--- src/rtl/core_fifo_pkg.sv ---
// Shared constants and helpers for the multi-channel memory-mapped FIFO.
package core_fifo_pkg;

  // Ceiling log2; returns 0 for n <= 1 so a single channel needs no select bits.
  function automatic int unsigned clog2(input int unsigned n);
    int unsigned r;
    r = 0;
    for (int unsigned v = (n > 0) ? n - 1 : 0; v > 0; v = v >> 1) r++;
    return r;
  endfunction

  localparam int unsigned DEFAULT_CHANNELS = 4;
  localparam int unsigned DEFAULT_DEPTH    = 16;
  localparam int unsigned CH_BITS          = clog2(DEFAULT_CHANNELS);
  localparam int unsigned PTR_W            = clog2(DEFAULT_DEPTH);
  localparam int unsigned CNT_W            = PTR_W + 1;

  // Status flag positions, counted down from the MSB of the data word.
  localparam int unsigned STS_FULL_FROM_MSB  = 0;
  localparam int unsigned STS_EMPTY_FROM_MSB = 1;

  function automatic int unsigned stsFullBit(input int unsigned w);
    return w - 1 - STS_FULL_FROM_MSB;
  endfunction

  function automatic int unsigned stsEmptyBit(input int unsigned w);
    return w - 1 - STS_EMPTY_FROM_MSB;
  endfunction

endpackage

--- src/rtl/core_fifo_channel.sv ---
// Single-channel FIFO: push/pop/flush, occupancy count and an async-read head word.
module core_fifo_channel
  import core_fifo_pkg::*;
#(
  parameter int unsigned WIDTH = 32,
  parameter int unsigned DEPTH = 16
) (
  input  logic                    iClk,
  input  logic                    iReset,
  input  logic                    iPush,
  input  logic                    iPop,
  input  logic                    iFlush,
  input  logic [WIDTH-1:0]        iPushData,
  output logic [WIDTH-1:0]        oHead,
  output logic                    oFull,
  output logic                    oEmpty,
  output logic [clog2(DEPTH):0]   oCount
);

  localparam int unsigned PW = clog2(DEPTH);
  localparam int unsigned CW = PW + 1;

  logic [WIDTH-1:0] mem [DEPTH];
  logic [PW-1:0]    wrPtr;
  logic [PW-1:0]    rdPtr;
  logic [CW-1:0]    count;
  logic             doPush;
  logic             doPop;

  assign oFull  = (count == CW'(DEPTH));
  assign oEmpty = (count == '0);
  assign oCount = count;
  assign oHead  = mem[rdPtr];

  // A pop in the same cycle frees a slot, so a full FIFO can still take a push.
  assign doPop  = iPop & ~oEmpty & ~iFlush;
  assign doPush = iPush & (~oFull | doPop);

  always_ff @(posedge iClk) begin
    if (iReset || iFlush) begin
      wrPtr <= '0;
      rdPtr <= '0;
      count <= '0;
    end else begin
      if (doPush) wrPtr <= wrPtr + PW'(1);
      if (doPop)  rdPtr <= rdPtr + PW'(1);
      case ({doPush, doPop})
        2'b10:   count <= count + CW'(1);
        2'b01:   count <= count - CW'(1);
        default: count <= count;
      endcase
    end
  end

  always_ff @(posedge iClk) begin
    if (doPush && !iReset) mem[wrPtr] <= iPushData;
  end

endmodule

--- src/rtl/core_fifo_mc.sv ---
// Memory-mapped multi-channel FIFO: address decode, byte masking, read mux and registered response.
module core_fifo_mc
  import core_fifo_pkg::*;
#(
  parameter int unsigned INTERFACE_WIDTH      = 32,
  parameter int unsigned INTERFACE_ADDR_WIDTH = 32,
  parameter int unsigned NUM_CHANNELS         = 4,
  parameter int unsigned DEPTH                = 16,
  parameter int unsigned ADDR_LSB             = 2
) (
  input  logic                              iClk,
  input  logic                              iReset,
  input  logic [INTERFACE_ADDR_WIDTH-1:0]   iWriteAddress,
  input  logic [INTERFACE_ADDR_WIDTH-1:0]   iReadAddress,
  input  logic [INTERFACE_WIDTH/8-1:0]      iWriteEnable,
  input  logic [INTERFACE_WIDTH-1:0]        iWriteData,
  input  logic                              iReadRequest,
  input  logic                              iWriteRequest,
  output logic [INTERFACE_WIDTH-1:0]        oReadData,
  output logic                              oReadDataValid,
  output logic                              oWriteAccept
);

  localparam int unsigned BYTES     = INTERFACE_WIDTH / 8;
  localparam int unsigned CHB       = clog2(NUM_CHANNELS);
  localparam int unsigned CH_IDX_W  = (CHB == 0) ? 1 : CHB;
  localparam int unsigned CW        = clog2(DEPTH) + 1;
  localparam int unsigned STS_BIT   = ADDR_LSB + CHB;
  localparam int unsigned FULL_BIT  = stsFullBit(INTERFACE_WIDTH);
  localparam int unsigned EMPTY_BIT = stsEmptyBit(INTERFACE_WIDTH);

  logic [CH_IDX_W-1:0]        wrCh;
  logic [CH_IDX_W-1:0]        rdCh;
  logic                       pushReq;
  logic                       flushReq;
  logic                       popReq;
  logic                       statusReq;
  logic                       popSameCh;
  logic                       popOk;
  logic [INTERFACE_WIDTH-1:0] maskedData;
  logic [INTERFACE_WIDTH-1:0] statusWord;
  logic [INTERFACE_WIDTH-1:0] chHead  [NUM_CHANNELS];
  logic                       chFull  [NUM_CHANNELS];
  logic                       chEmpty [NUM_CHANNELS];
  logic [CW-1:0]              chCount [NUM_CHANNELS];
  logic                       unusedAddr;

  assign unusedAddr = ^{iWriteAddress, iReadAddress};

  generate
    if (CHB == 0) begin : gSingleCh
      assign wrCh = '0;
      assign rdCh = '0;
    end else begin : gMultiCh
      assign wrCh = iWriteAddress[ADDR_LSB +: CHB];
      assign rdCh = iReadAddress[ADDR_LSB +: CHB];
    end
  endgenerate

  assign pushReq   = iWriteRequest & ~iWriteAddress[STS_BIT] & ~iReset;
  assign flushReq  = iWriteRequest &  iWriteAddress[STS_BIT] & ~iReset;
  assign popReq    = iReadRequest  & ~iReadAddress[STS_BIT]  & ~iReset;
  assign statusReq = iReadRequest  &  iReadAddress[STS_BIT];
  assign popSameCh = popReq & (rdCh == wrCh);

  // A flush on the popped channel wins; the pop then reports no data.
  assign popOk = popReq & ~chEmpty[rdCh] & ~(flushReq & (rdCh == wrCh));

  assign oWriteAccept = flushReq | (pushReq & (~chFull[wrCh] | popSameCh));

  always_comb begin
    maskedData = '0;
    for (int b = 0; b < BYTES; b++) begin
      if (iWriteEnable[b]) maskedData[b*8 +: 8] = iWriteData[b*8 +: 8];
    end
  end

  always_comb begin
    statusWord            = '0;
    statusWord[CW-1:0]    = chCount[rdCh];
    statusWord[FULL_BIT]  = chFull[rdCh];
    statusWord[EMPTY_BIT] = chEmpty[rdCh];
  end

  generate
    for (genvar c = 0; c < NUM_CHANNELS; c++) begin : gCh
      core_fifo_channel #(
        .WIDTH (INTERFACE_WIDTH),
        .DEPTH (DEPTH)
      ) uChannel (
        .iClk      (iClk),
        .iReset    (iReset),
        .iPush     (pushReq  & (wrCh == CH_IDX_W'(c))),
        .iPop      (popReq   & (rdCh == CH_IDX_W'(c))),
        .iFlush    (flushReq & (wrCh == CH_IDX_W'(c))),
        .iPushData (maskedData),
        .oHead     (chHead[c]),
        .oFull     (chFull[c]),
        .oEmpty    (chEmpty[c]),
        .oCount    (chCount[c])
      );
    end
  endgenerate

  // Response stage; data holds whenever nothing was serviced.
  always_ff @(posedge iClk) begin
    if (iReset) begin
      oReadData      <= '0;
      oReadDataValid <= 1'b0;
    end else begin
      oReadDataValid <= 1'b0;
      if (statusReq) begin
        oReadData      <= statusWord;
        oReadDataValid <= 1'b1;
      end else if (popOk) begin
        oReadData      <= chHead[rdCh];
        oReadDataValid <= 1'b1;
      end
    end
  end

endmodule
--- config.mk ---
export PLATFORM = asap7
export DESIGN_NAME = core_fifo_mc
export DESIGN_NICKNAME = d
export VERILOG_FILES = /design/src/rtl/core_fifo_pkg.sv /design/src/rtl/core_fifo_channel.sv /design/src/rtl/core_fifo_mc.sv
export SDC_FILE = /design/constraint.sdc
export NUM_CORES = 2
export LEC_CHECK = 0
export ABC_AREA = 1
export BUFFER_PORTS_ARGS = -buffer_cell BUFx4_ASAP7_75t_R
export CORE_MARGIN = 1
export CORE_UTILIZATION = 64
export CORNER = TC
export CTS_CLUSTER_DIAMETER = 10
export CTS_CLUSTER_SIZE = 20
export DETAILED_ROUTE_END_ITERATION = 8
export PLACE_DENSITY = 0.9
export SLEW_MARGIN = 40
export SYNTH_ARGS = -nofsm -noshare
export SYNTH_HDL_FRONTEND = slang
export SYNTH_SLANG_ARGS = --single-unit
--- constraint.sdc ---
# times in ps, capacitances in fF
create_clock -name iClk -period 1020 [get_ports iClk]
set_input_delay 102 -clock iClk [delete_from_list [all_inputs] [get_ports iClk]]
set_output_delay 102 -clock iClk [all_outputs]
set_load 1 [all_outputs]
--- asap7_excerpts/config.mk ---
# Some lines of asap7/config.mk
# The design's config.mk overrides what is set with ?=.
export DONT_USE_CELLS          = *x1p*_ASAP7* *xp*_ASAP7*
export DONT_USE_CELLS          += SDF* ICG*
export MIN_ROUTING_LAYER       ?= M2
export MIN_CLK_ROUTING_LAYER   ?= M4
export MAX_ROUTING_LAYER       ?= M7
--- asap7_excerpts/tech.lef ---
# Some lines of asap7/lef/asap7_tech_1x_201209.lef
LAYER M2
  TYPE ROUTING ;
  DIRECTION HORIZONTAL ;
  WIDTH 0.018 ;
  PITCH 0.045 0.036 ;
END M2
LAYER M3
  TYPE ROUTING ;
  DIRECTION VERTICAL ;
  PITCH 0.036 ;
  WIDTH 0.018 ;
END M3
LAYER M4
  TYPE ROUTING ;
  DIRECTION HORIZONTAL ;
  PITCH 0.048 ;
  WIDTH 0.024 ;
END M4
LAYER M5
  TYPE ROUTING ;
  DIRECTION VERTICAL ;
  PITCH 0.048 ;
  WIDTH 0.024 ;
END M5
LAYER M6
  TYPE ROUTING ;
  DIRECTION HORIZONTAL ;
  PITCH 0.064 ;
  WIDTH 0.032 ;
END M6
LAYER M7
  TYPE ROUTING ;
  DIRECTION VERTICAL ;
  PITCH 0.064 ;
  WIDTH 0.032 ;
  TYPE ROUTING ;
  DIRECTION VERTICAL ;
END M7
# Some lines of asap7/lef/asap7sc7p5t_28_R_1x_220121a.lef
SITE asap7sc7p5t
  CLASS CORE ;
  SIZE 0.054 BY 0.270 ;
END asap7sc7p5t
--- asap7_excerpts/setRC.tcl ---
# Some lines of asap7/setRC.tcl
# kohm/um and fF/um, for estimates until the routed wires are extracted.
set_layer_rc -layer M2 -resistance 4.62311E-02 -capacitance 1.84542E-01
set_layer_rc -layer M3 -resistance 3.63251E-02 -capacitance 1.53955E-01
set_layer_rc -layer M4 -resistance 2.03083E-02 -capacitance 1.89434E-01
set_layer_rc -layer M5 -resistance 1.93005E-02 -capacitance 1.71593E-01
set_layer_rc -layer M6 -resistance 1.18619E-02 -capacitance 1.76146E-01
set_layer_rc -layer M7 -resistance 1.25311E-02 -capacitance 1.47030E-01
set_wire_rc -signal -resistance 3.23151E-02 -capacitance 1.73323E-01
set_wire_rc -clock -resistance 5.13971E-02 -capacitance 1.44549E-01
--- asap7_excerpts/cells.lib ---
/* Excerpt of the cell library that the flow read, with its values unchanged. Cells: for some kinds
   of gate, the type with the most total area after synthesis. It also covers part of the worst
   setup path after synthesis. Delay tables are given for some arcs of that path. Where several
   tables fit an arc's edges, the slowest sets its delay; tables that set no delay on this path are
   left out. Units and nominal conditions, the same in each file, are given once. Everything else is
   left out. */
/* asap7/lib/NLDM/asap7sc7p5t_AO_RVT_TT_nldm_211120.lib.gz */
library (asap7sc7p5t_AO_RVT_TT_nldm_211120) {
  delay_model : table_lookup;
  capacitive_load_unit (1,ff);
  leakage_power_unit : "1pW";
  time_unit : "1ps";
  voltage_unit : "1V";
  nom_temperature : 25;
  nom_voltage : 0.7;
  operating_conditions (PVT_0P7V_25C) {
    process : 1;
    temperature : 25;
    voltage : 0.7;
  }
  cell (AO21x1_ASAP7_75t_R) {
    area : 0.08748;
    leakage_power () {
      value : 121.333;
    }
    pin (Y) {
      direction : output;
      function : "(A1 * A2) + (B)";
    }
    pin (A1) {
      direction : input;
      capacitance : 0.556025;
      rise_capacitance : 0.556025;
      fall_capacitance : 0.547479;
    }
    pin (A2) {
      direction : input;
      capacitance : 0.57002;
      rise_capacitance : 0.57002;
      fall_capacitance : 0.56961;
    }
    pin (B) {
      direction : input;
      capacitance : 0.570737;
      rise_capacitance : 0.56451;
      fall_capacitance : 0.570737;
    }
  }
}
/* asap7/lib/NLDM/asap7sc7p5t_INVBUF_RVT_TT_nldm_220122.lib.gz */
library (asap7sc7p5t_INVBUF_RVT_TT_nldm_211120) {
  lu_table_template (delay_template_7x7_x1) {
    variable_1 : input_net_transition;
    variable_2 : total_output_net_capacitance;
  }
  cell (BUFx2_ASAP7_75t_R) {
    area : 0.0729;
    leakage_power () {
      value : 136.426;
    }
    pin (Y) {
      direction : output;
      function : "A";
    }
    pin (A) {
      direction : input;
      capacitance : 0.534279;
      rise_capacitance : 0.534279;
      fall_capacitance : 0.53423;
    }
  }
  cell (INVx1_ASAP7_75t_R) {
    area : 0.04374;
    pin (Y) {
      direction : output;
      function : "!A";
      timing () {
        related_pin : "A";
        timing_sense : negative_unate;
        timing_type : combinational;
        cell_fall (delay_template_7x7_x1) {
          index_1 ("5, 10, 20, 40, 80, 160, 320");
          index_2 ("0.72, 1.44, 2.88, 5.76, 11.52, 23.04, 46.08");
          values ( \
            "6.00518, 8.39622, 13.0781, 22.4237, 41.1426, 78.379, 153.031", \
            "7.71302, 10.1596, 14.8368, 24.1492, 42.761, 80.0613, 154.617", \
            "10.1061, 13.3743, 18.4017, 27.697, 46.399, 83.5346, 158.105", \
            "13.269, 17.8226, 24.5832, 35.049, 53.655, 90.7296, 165.181", \
            "17.3575, 23.7179, 33.1966, 47.1425, 68.0362, 105.158, 179.514", \
            "22.5185, 31.2389, 44.3655, 63.7283, 92.1292, 134.491, 208.906", \
            "28.6074, 40.4989, 58.5851, 85.3283, 124.678, 182.428, 267.697" \
          );
        }
      }
    }
    pin (A) {
      direction : input;
      capacitance : 0.619928;
      rise_capacitance : 0.619928;
      fall_capacitance : 0.619647;
    }
  }
}
/* asap7/lib/NLDM/asap7sc7p5t_SEQ_RVT_TT_nldm_220123.lib */
library (asap7sc7p5t_SEQ_RVT_TT_nldm_220123) {
  cell (DFFHQNx1_ASAP7_75t_R) {
    area : 0.2916;
    leakage_power () {
      value : 229.737;
    }
    pin (QN) {
      direction : output;
      function : "IQN";
    }
    pin (CLK) {
      direction : input;
      capacitance : 0.474736;
      rise_capacitance : 0.474467;
      fall_capacitance : 0.474736;
    }
    pin (D) {
      direction : input;
      capacitance : 0.558822;
      rise_capacitance : 0.558822;
      fall_capacitance : 0.555706;
    }
    ff (IQN,IQNN) {
      clocked_on : "CLK";
      next_state : "!D";
    }
  }
}
/* asap7/lib/NLDM/asap7sc7p5t_SIMPLE_RVT_TT_nldm_211120.lib.gz */
library (asap7sc7p5t_SIMPLE_RVT_TT_nldm_211120) {
  lu_table_template (delay_template_7x7_x1) {
    variable_1 : input_net_transition;
    variable_2 : total_output_net_capacitance;
  }
  cell (FAx1_ASAP7_75t_R) {
    area : 0.20412;
    pin (CON) {
      direction : output;
      function : "(!A * !B) + (!A * !CI) + (!B * !CI)";
      timing () {
        related_pin : "B";
        timing_sense : negative_unate;
        timing_type : combinational;
        when : "(!A * CI)";
        cell_rise (delay_template_7x7_x1) {
          index_1 ("5, 10, 20, 40, 80, 160, 320");
          index_2 ("0.72, 1.44, 2.88, 5.76, 11.52, 23.04, 46.08");
          values ( \
            "20.7294, 26.5292, 37.8687, 60.2859, 104.902, 193.974, 371.953", \
            "22.0323, 27.8644, 39.2851, 61.7625, 106.419, 195.523, 373.518", \
            "25.1712, 31.0582, 42.4856, 65.0766, 109.92, 198.8, 376.758", \
            "31.3969, 37.3889, 48.8179, 71.462, 115.987, 204.983, 383.017", \
            "40.8673, 48.7859, 62.1696, 84.9943, 129.449, 218.753, 396.811", \
            "53.9354, 64.2032, 82.0379, 110.416, 156.685, 245.6, 424.186", \
            "71.8345, 85.1595, 108.977, 146.849, 206.758, 299.772, 477.498" \
          );
        }
      }
    }
    pin (SN) {
      direction : output;
      function : "(A * B * !CI) + (A * !B * CI) + (!A * B * CI) + (!A * !B * !CI)";
    }
    pin (A) {
      direction : input;
      capacitance : 1.82696;
      rise_capacitance : 1.82329;
      fall_capacitance : 1.82696;
    }
    pin (B) {
      direction : input;
      capacitance : 1.99671;
      rise_capacitance : 1.99586;
      fall_capacitance : 1.99671;
    }
    pin (CI) {
      direction : input;
      capacitance : 1.49446;
      rise_capacitance : 1.4923;
      fall_capacitance : 1.49446;
    }
  }
  cell (NAND2x1_ASAP7_75t_R) {
    area : 0.08748;
    leakage_power () {
      value : 91.2355;
    }
    pin (Y) {
      direction : output;
      function : "(!A) + (!B)";
    }
    pin (A) {
      direction : input;
      capacitance : 0.990183;
      rise_capacitance : 0.990183;
      fall_capacitance : 0.953971;
    }
    pin (B) {
      direction : input;
      capacitance : 0.990331;
      rise_capacitance : 0.988843;
      fall_capacitance : 0.990331;
    }
  }
  cell (NOR2x1_ASAP7_75t_R) {
    area : 0.08748;
    pin (Y) {
      direction : output;
      function : "(!A * !B)";
      timing () {
        related_pin : "A";
        timing_sense : negative_unate;
        timing_type : combinational;
        cell_fall (delay_template_7x7_x1) {
          index_1 ("5, 10, 20, 40, 80, 160, 320");
          index_2 ("0.72, 1.44, 2.88, 5.76, 11.52, 23.04, 46.08");
          values ( \
            "8.83461, 11.2902, 16.0554, 25.5098, 44.2262, 81.657, 156.35", \
            "10.4794, 12.9493, 17.715, 27.2421, 45.9406, 83.2895, 157.99", \
            "13.661, 16.4268, 21.2972, 30.6636, 49.3392, 86.7716, 161.498", \
            "18.1092, 21.9899, 28.065, 37.7846, 56.781, 93.8669, 168.34", \
            "24.4864, 29.4085, 37.7984, 50.833, 71.2877, 108.57, 182.611", \
            "33.0952, 39.8485, 51.2644, 69.1063, 96.1583, 137.733, 211.773", \
            "45.3213, 54.3711, 69.6452, 93.8672, 130.264, 186.34, 269.013" \
          );
        }
      }
    }
    pin (A) {
      direction : input;
      capacitance : 1.00136;
      rise_capacitance : 0.963743;
      fall_capacitance : 1.00136;
    }
    pin (B) {
      direction : input;
      capacitance : 1.01718;
      rise_capacitance : 1.01718;
      fall_capacitance : 1.01471;
    }
  }
  cell (OR4x1_ASAP7_75t_R) {
    area : 0.10206;
    leakage_power () {
      value : 88.8269;
    }
    pin (Y) {
      direction : output;
      function : "(A) + (B) + (C) + (D)";
    }
    pin (A) {
      direction : input;
      capacitance : 0.596175;
      rise_capacitance : 0.596175;
      fall_capacitance : 0.592498;
    }
    pin (B) {
      direction : input;
      capacitance : 0.551855;
      rise_capacitance : 0.541074;
      fall_capacitance : 0.551855;
    }
    pin (C) {
      direction : input;
      capacitance : 0.547777;
      rise_capacitance : 0.537029;
      fall_capacitance : 0.547777;
    }
    pin (D) {
      direction : input;
      capacitance : 0.567232;
      rise_capacitance : 0.554792;
      fall_capacitance : 0.567232;
    }
  }
}
# [Cells and area after synthesis, for the excerpt's cell types]
[synth_cells_by_type] cell="DFFHQNx1" n=2149 total_area_um2=626.648
[synth_cells_by_type] cell="AO21x1" n=3021 total_area_um2=264.277
[synth_cells_by_type] cell="NAND2x1" n=2382 total_area_um2=208.377
[synth_cells_by_type] cell="BUFx2" n=1492 total_area_um2=108.767
[synth_cells_by_type] cell="OR4x1" n=832 total_area_um2=84.914
[synth_cells_by_type] cell="NOR2x1" n=280 total_area_um2=24.494
[synth_cells_by_type] cell="INVx1" n=369 total_area_um2=16.140
[synth_cells_by_type] cell="FAx1" n=8 total_area_um2=1.633
[synth_cells_by_type] cell="types not in the excerpt (31)" n=3695 total_area_um2=458.016
[synth_cells_by_type] cell="total" n=14228 total_area_um2=1793.267

# [Worst setup path after synthesis, arc by arc]
# No wires, ideal clock.
[synth_launch] path_kind="input -> register" port_arrival_ps=102.0
[synth_arcs] cell="BUFx2" pins="A->Y" edges="rise->rise" in_slew_ps=0.0 output_load_fF=7.51 cell_delay_ps=28.2
[synth_arcs] cell="INVx1" pins="A->Y" edges="rise->fall" in_slew_ps=36.5 output_load_fF=1.49 cell_delay_ps=17.3
[synth_arcs] cell="NAND2x1" pins="A->Y" edges="fall->rise" in_slew_ps=18.8 output_load_fF=0.96 cell_delay_ps=16.3
[synth_arcs] cell="NOR2x1" pins="A->Y" edges="rise->fall" in_slew_ps=17.4 output_load_fF=1.15 cell_delay_ps=14.4
[synth_arcs] cell="NAND3x1" pins="C->Y" edges="fall->rise" in_slew_ps=16.0 output_load_fF=5.83 cell_delay_ps=39.1
[synth_arcs] cell="INVx1" pins="A->Y" edges="rise->fall" in_slew_ps=64.0 output_load_fF=1.94 cell_delay_ps=24.3
[synth_arcs] cell="NAND2x1" pins="B->Y" edges="fall->rise" in_slew_ps=27.3 output_load_fF=2.60 cell_delay_ps=24.0
[synth_arcs] cell="INVx1" pins="A->Y" edges="rise->fall" in_slew_ps=29.9 output_load_fF=2.99 cell_delay_ps=21.8
[synth_arcs] cell="FAx1" pins="CI->CON" edges="fall->rise" in_slew_ps=26.0 output_load_fF=1.17 cell_delay_ps=28.8
[synth_arcs] cell="INVx1" pins="A->Y" edges="rise->fall" in_slew_ps=43.4 output_load_fF=2.54 cell_delay_ps=23.6
[synth_arcs] cell="FAx1" pins="B->CON" edges="fall->rise" in_slew_ps=26.6 output_load_fF=2.10 cell_delay_ps=38.4
[synth_arcs] cell="FAx1" pins="CON->SN" edges="rise->fall" in_slew_ps=57.3 output_load_fF=1.11 cell_delay_ps=23.8
[synth_arcs] cell="AOI21x1" pins="A1->Y" edges="fall->rise" in_slew_ps=34.9 output_load_fF=0.57 cell_delay_ps=14.6
[synth_arcs] cell="OA21x2" pins="B->Y" edges="rise->rise" in_slew_ps=20.7 output_load_fF=0.56 cell_delay_ps=23.1
[synth_capture] t_arrival_ps=439.8 t_required_ps=1000.7 setup_slack_ps=560.8

==> flow_summary_export.csv <==
group,metric,value,unit
sta,relSlewSlack,0.09855,
sta,max_freq,1.552,GHz
sta,setup_viol,0,
final_layout,finalInstanceArea,1854,um^2
global_route,grt.overflow.total,0,
route,num_vias,126700,
logic_synthesis,synth_top_cell_by_area,"DFFHQNx1",
global_route,grt_pass1_wl,59.79,mm
sta,post-route-period-util,0.6316,
die,dieHeight,54.93,um
final_layout,diodes,0,
setup_path,critPathTopFamily,"buffers and inverters",
logic_synthesis,ys.flop_type,"DFFHQNx1",
die,ios,138,
place,hpwl,22.66,mm
clock_tree,htree_levels,3,
setup_path,critical-path-slowest-cell,"INVx2",
route,drcViolationCount,0,
logic_synthesis,ys_async_sr_fraction,0,
final_layout,drive_gt1_frac,0.1165,
clock_tree,cts_root_buffer,"BUFx16f",
logic_synthesis,syn-cell-area,1793,um^2
setup_path,reg2reg_depth,11,
sta,fin_crit,644.2,ps
die,rows,195,
hold_path,holdPathEnd,"oReadData[2]$_SDFFE_PP0P_",
hold_path,holdCritStartpoint,"iReset",
global_route,grt_pass1_vias,111400,
job,cap_violations,0,
clock_tree,cts_sinks,2149,
route,wl_per_cell,2.928,um
global_route,grt_max_degree,163,
route,routed_wirelength,40.64,mm
sta,finalHoldViolations,0,
clock_tree,cts.hold.buffers_added,0,
die,core,2783,um^2
setup_path,cp-start-kind,"input pin",
setup_path,cp_data_required_time,1111,ps
clock_tree,cts_resized,0,
setup_path,r2r_slack,415,ps
setup_path,r2r_end,"oReadData[22]$_SDFFE_PP0P_",
die,die_x,54.93,um
setup_path,crit_path_max_fanout,97,
pwr,cellPowerDensity,2813,nW/um^2
logic_synthesis,syn_inst,14230,
logic_synthesis,syn_avg_cell_area,0.1260,um^2
pwr,peakVddDrop,0.002427,V
clock_tree,path_clk_slew,16,ps
pwr,power_leakage,1.930,uW
setup_path,crit_type,"input pin to register",
logic_synthesis,ys_warn_count,1,
route,final_antenna_net_count,0,
logic_synthesis,synth.area.top_cells,"DFFHQNx1 35%, AO21x1 15%, NAND2x1 12%, NAND3x1 10%, BUFx2 6.1%",
final_layout,multi_input_area,1026,um^2
setup_path,path_cells,"BUFx4, INVx2, NAND2x1, NOR2x1, NAND3x1, INVx1, OAI21x1, BUFx6f, BUFx10, BUFx24, BUFx24, OR4x1, NAND2x1",
die,start_util,0.6443,
logic_synthesis,syn_nets,14340,
clock_tree,numCtsBuffers,118,
setup_path,end_kind,"register",
hold_path,hold_path_class,"input pin to register",
logic_synthesis,synthDistinctLibCells,39,
sta,tightestPinTransition,288.5,ps
final_layout,syn_to_final_growth,3.359,%
outcome,status,"complete, no violations",
place,globalplace.congestion,0.5767,
setup_path,crit_buf_inv,7,
logic_synthesis,ys_ff_latch,2149,
clock_tree,clk_path_buf_depth,3,
place,io_buffers,79,
final_layout,utilization,0.6659,
final_layout,regArea,627.0,um^2
route,drt-initial-drc-count,3475,
clock_tree,insertion_delay,119,ps
final_layout,fin_nets,13350,
sta,final.setup.tns,0,ps
route,drt_pre_antenna_iters,6,
sta,fin_skew,18.86,ps
logic_synthesis,seq_area_frac_synth,0.3494,
sta,rsz0062_at_grt,"no",
setup_path,slowest_delay,89,ps
die,die_area,3018,um^2
logic_synthesis,yosysTopAreaCellShare,0.3494,
logic_synthesis,synth.most_common_cell,"AO21x1",
logic_synthesis,synth_common_cells,"3,021 x AO21x1, 2,382 x NAND2x1, 2,149 x DFFHQNx1",
clock_tree,cts_tree,"built",
setup_path,cp.arrival,735,ps
place,place_area,1751,um^2
hold_path,min_delay_path_depth,2,
route,viasPerCell,9.125,
sta,slew_violations,0,
final_layout,nFillCells,11360,
global_route,grt_usage,0.1496,
clock_tree,postCtsSetupBuffers,0,
[how the worst max path moves through the flow]
stage	slack, ps	cells past startpoint	endpoint	from
3_5_place_dp	331	15	gCh[0].uChannel.mem[13][15]$_DFFE_PP_	iReadAddress[3]
3_3_place_gp	327	12	gCh[0].uChannel.mem[5][5]$_DFFE_PP_	iReadAddress[3]
5_1_grt	401	13	gCh[0].uChannel.mem[2][23]$_DFFE_PP_	iReadAddress[3]
2_1_floorplan	561	13	gCh[0].uChannel.oCount[2]$_SDFFE_PP0P_	iReadAddress[3]
6_report	376	13	gCh[0].uChannel.mem[5][8]$_DFFE_PP_	iReadAddress[3]
4_1_cts	446	8	gCh[2].uChannel.mem[4][15]$_DFFE_PP_	gCh[2].uChannel.oCount[3]$_SDFFE_PP0P_
[power breakdown]
group	switching (uW)	leakage (uW)	internal (uW)
clock network	875	0.0917	1240
registers	32.7	0.460	2590
logic	282	1.38	196
total	1190	1.93	4020
[logic make-up (layout without fill, tap and decap cells)]
logic type,Yosys count,in the layout,share of synthesized area
simple gates,5392,5392,0.3174
xor+xnor,10,10,0.0008943
fa+ha+maj,8,8,0.0009106
buf+inv,2023,1088,0.07828
compound gates,4646,4646,0.2531
flops,2149,2149,0.3494
[through the flow]
step | instances | power (uW) | hold slack [ps] | worst slack (ps)
3_5_place_dp | 13580 | 3159 | 54.75 | 331.3
2_1_floorplan | 14230 | 3093 | 57.11 | 560.8
6_report | 13880 | 5214 | 21.25 | 375.8
5_1_grt | 13880 | 5282 | 17.05 | 400.8
3_3_place_gp | 13480 | 3142 | 53.61 | 327.3
4_1_cts | 13750 | 5185 | 3.063 | 445.6
[cell type report]
type,instances,share of cell area
Tap cell,587,0.009235
Clock buffer,173,0.03070
Timing Repair Buffer,538,0.05807
Multi-Input combinational cell,10060,0.5537
Inverter,371,0.009337
Clock inverter,6,0.0006686
Sequential cell,2149,0.3383
[worst reg2reg max path, stage by stage (launching register included)]
cell      delay, ps
DFFHQNx3        109
BUFx10           52
BUFx24           37
BUFx24           64
BUFx6f           75
AND2x2          132
OA21x2           26
AOI21x1          15
OAI21x1          18
NAND2x1          23
AOI21x1          15
AOI21x1          18
[metal layers]
| layer | up-vias | wire (um) | part of all wire | GRT usage |
|---|---|---|---|---|
| M6 | 0 | 29 | 0.00071 | 0.0008902 |
| M4 | 731 | 6003 | 0.15 | 0.02304 |
| M3 | 11070 | 21220 | 0.52 | 0.3277 |
| M1 | 46470 | - | - | - |
| M2 | 68380 | 12370 | 0.30 | 0.3515 |
| M5 | 10 | 1017 | 0.025 | 0.01999 |
| M7 | - | 0 | 0 | 0 |
[state kept, by name, summed over array words and instances, names as in the netlist, named ones only]
name,flops
gCh.uChannel.wrPtr,16
gCh.uChannel.rdPtr,16
oReadData,32
gCh.uChannel.oCount,20
oReadDataValid,1
gCh.uChannel.mem,2048
[placed cells by master, fill, tap and decap left out, drive strengths merged]
| cell type | synthesis | layout |
|---|---|---|
| AO221 | 6 | 6 |
| AOI211 | 36 | 36 |
| FA | 8 | 8 |
| AND3 | 109 | 109 |
| AO22 | 5 | 5 |
| NOR2 | 281 | 281 |
| OR4 | 832 | 832 |
| AOI221 | 2 | 2 |
| NOR3 | 8 | 8 |
| AOI22 | 10 | 10 |
| DFFHQN | 2149 | 2149 |
| OR3 | 88 | 88 |
| OAI21 | 518 | 518 |
| OA21 | 214 | 214 |
| BUF | 1652 | 711 |
| OA211 | 1 | 1 |
| XOR2 | 10 | 10 |
| AND2 | 446 | 446 |
| OAI22 | 7 | 7 |
| AO32 | 1 | 1 |
| OR2 | 90 | 90 |
| AOI21 | 820 | 820 |
| NAND2 | 2383 | 2383 |
| CKINVDC | 0 | 2 |
| NAND3 | 1151 | 1151 |
| AND4 | 4 | 4 |
| OA22 | 5 | 5 |
| INV | 371 | 375 |
| AO21 | 3021 | 3021 |
Note: power is estimated with default switching activity, not from simulation.
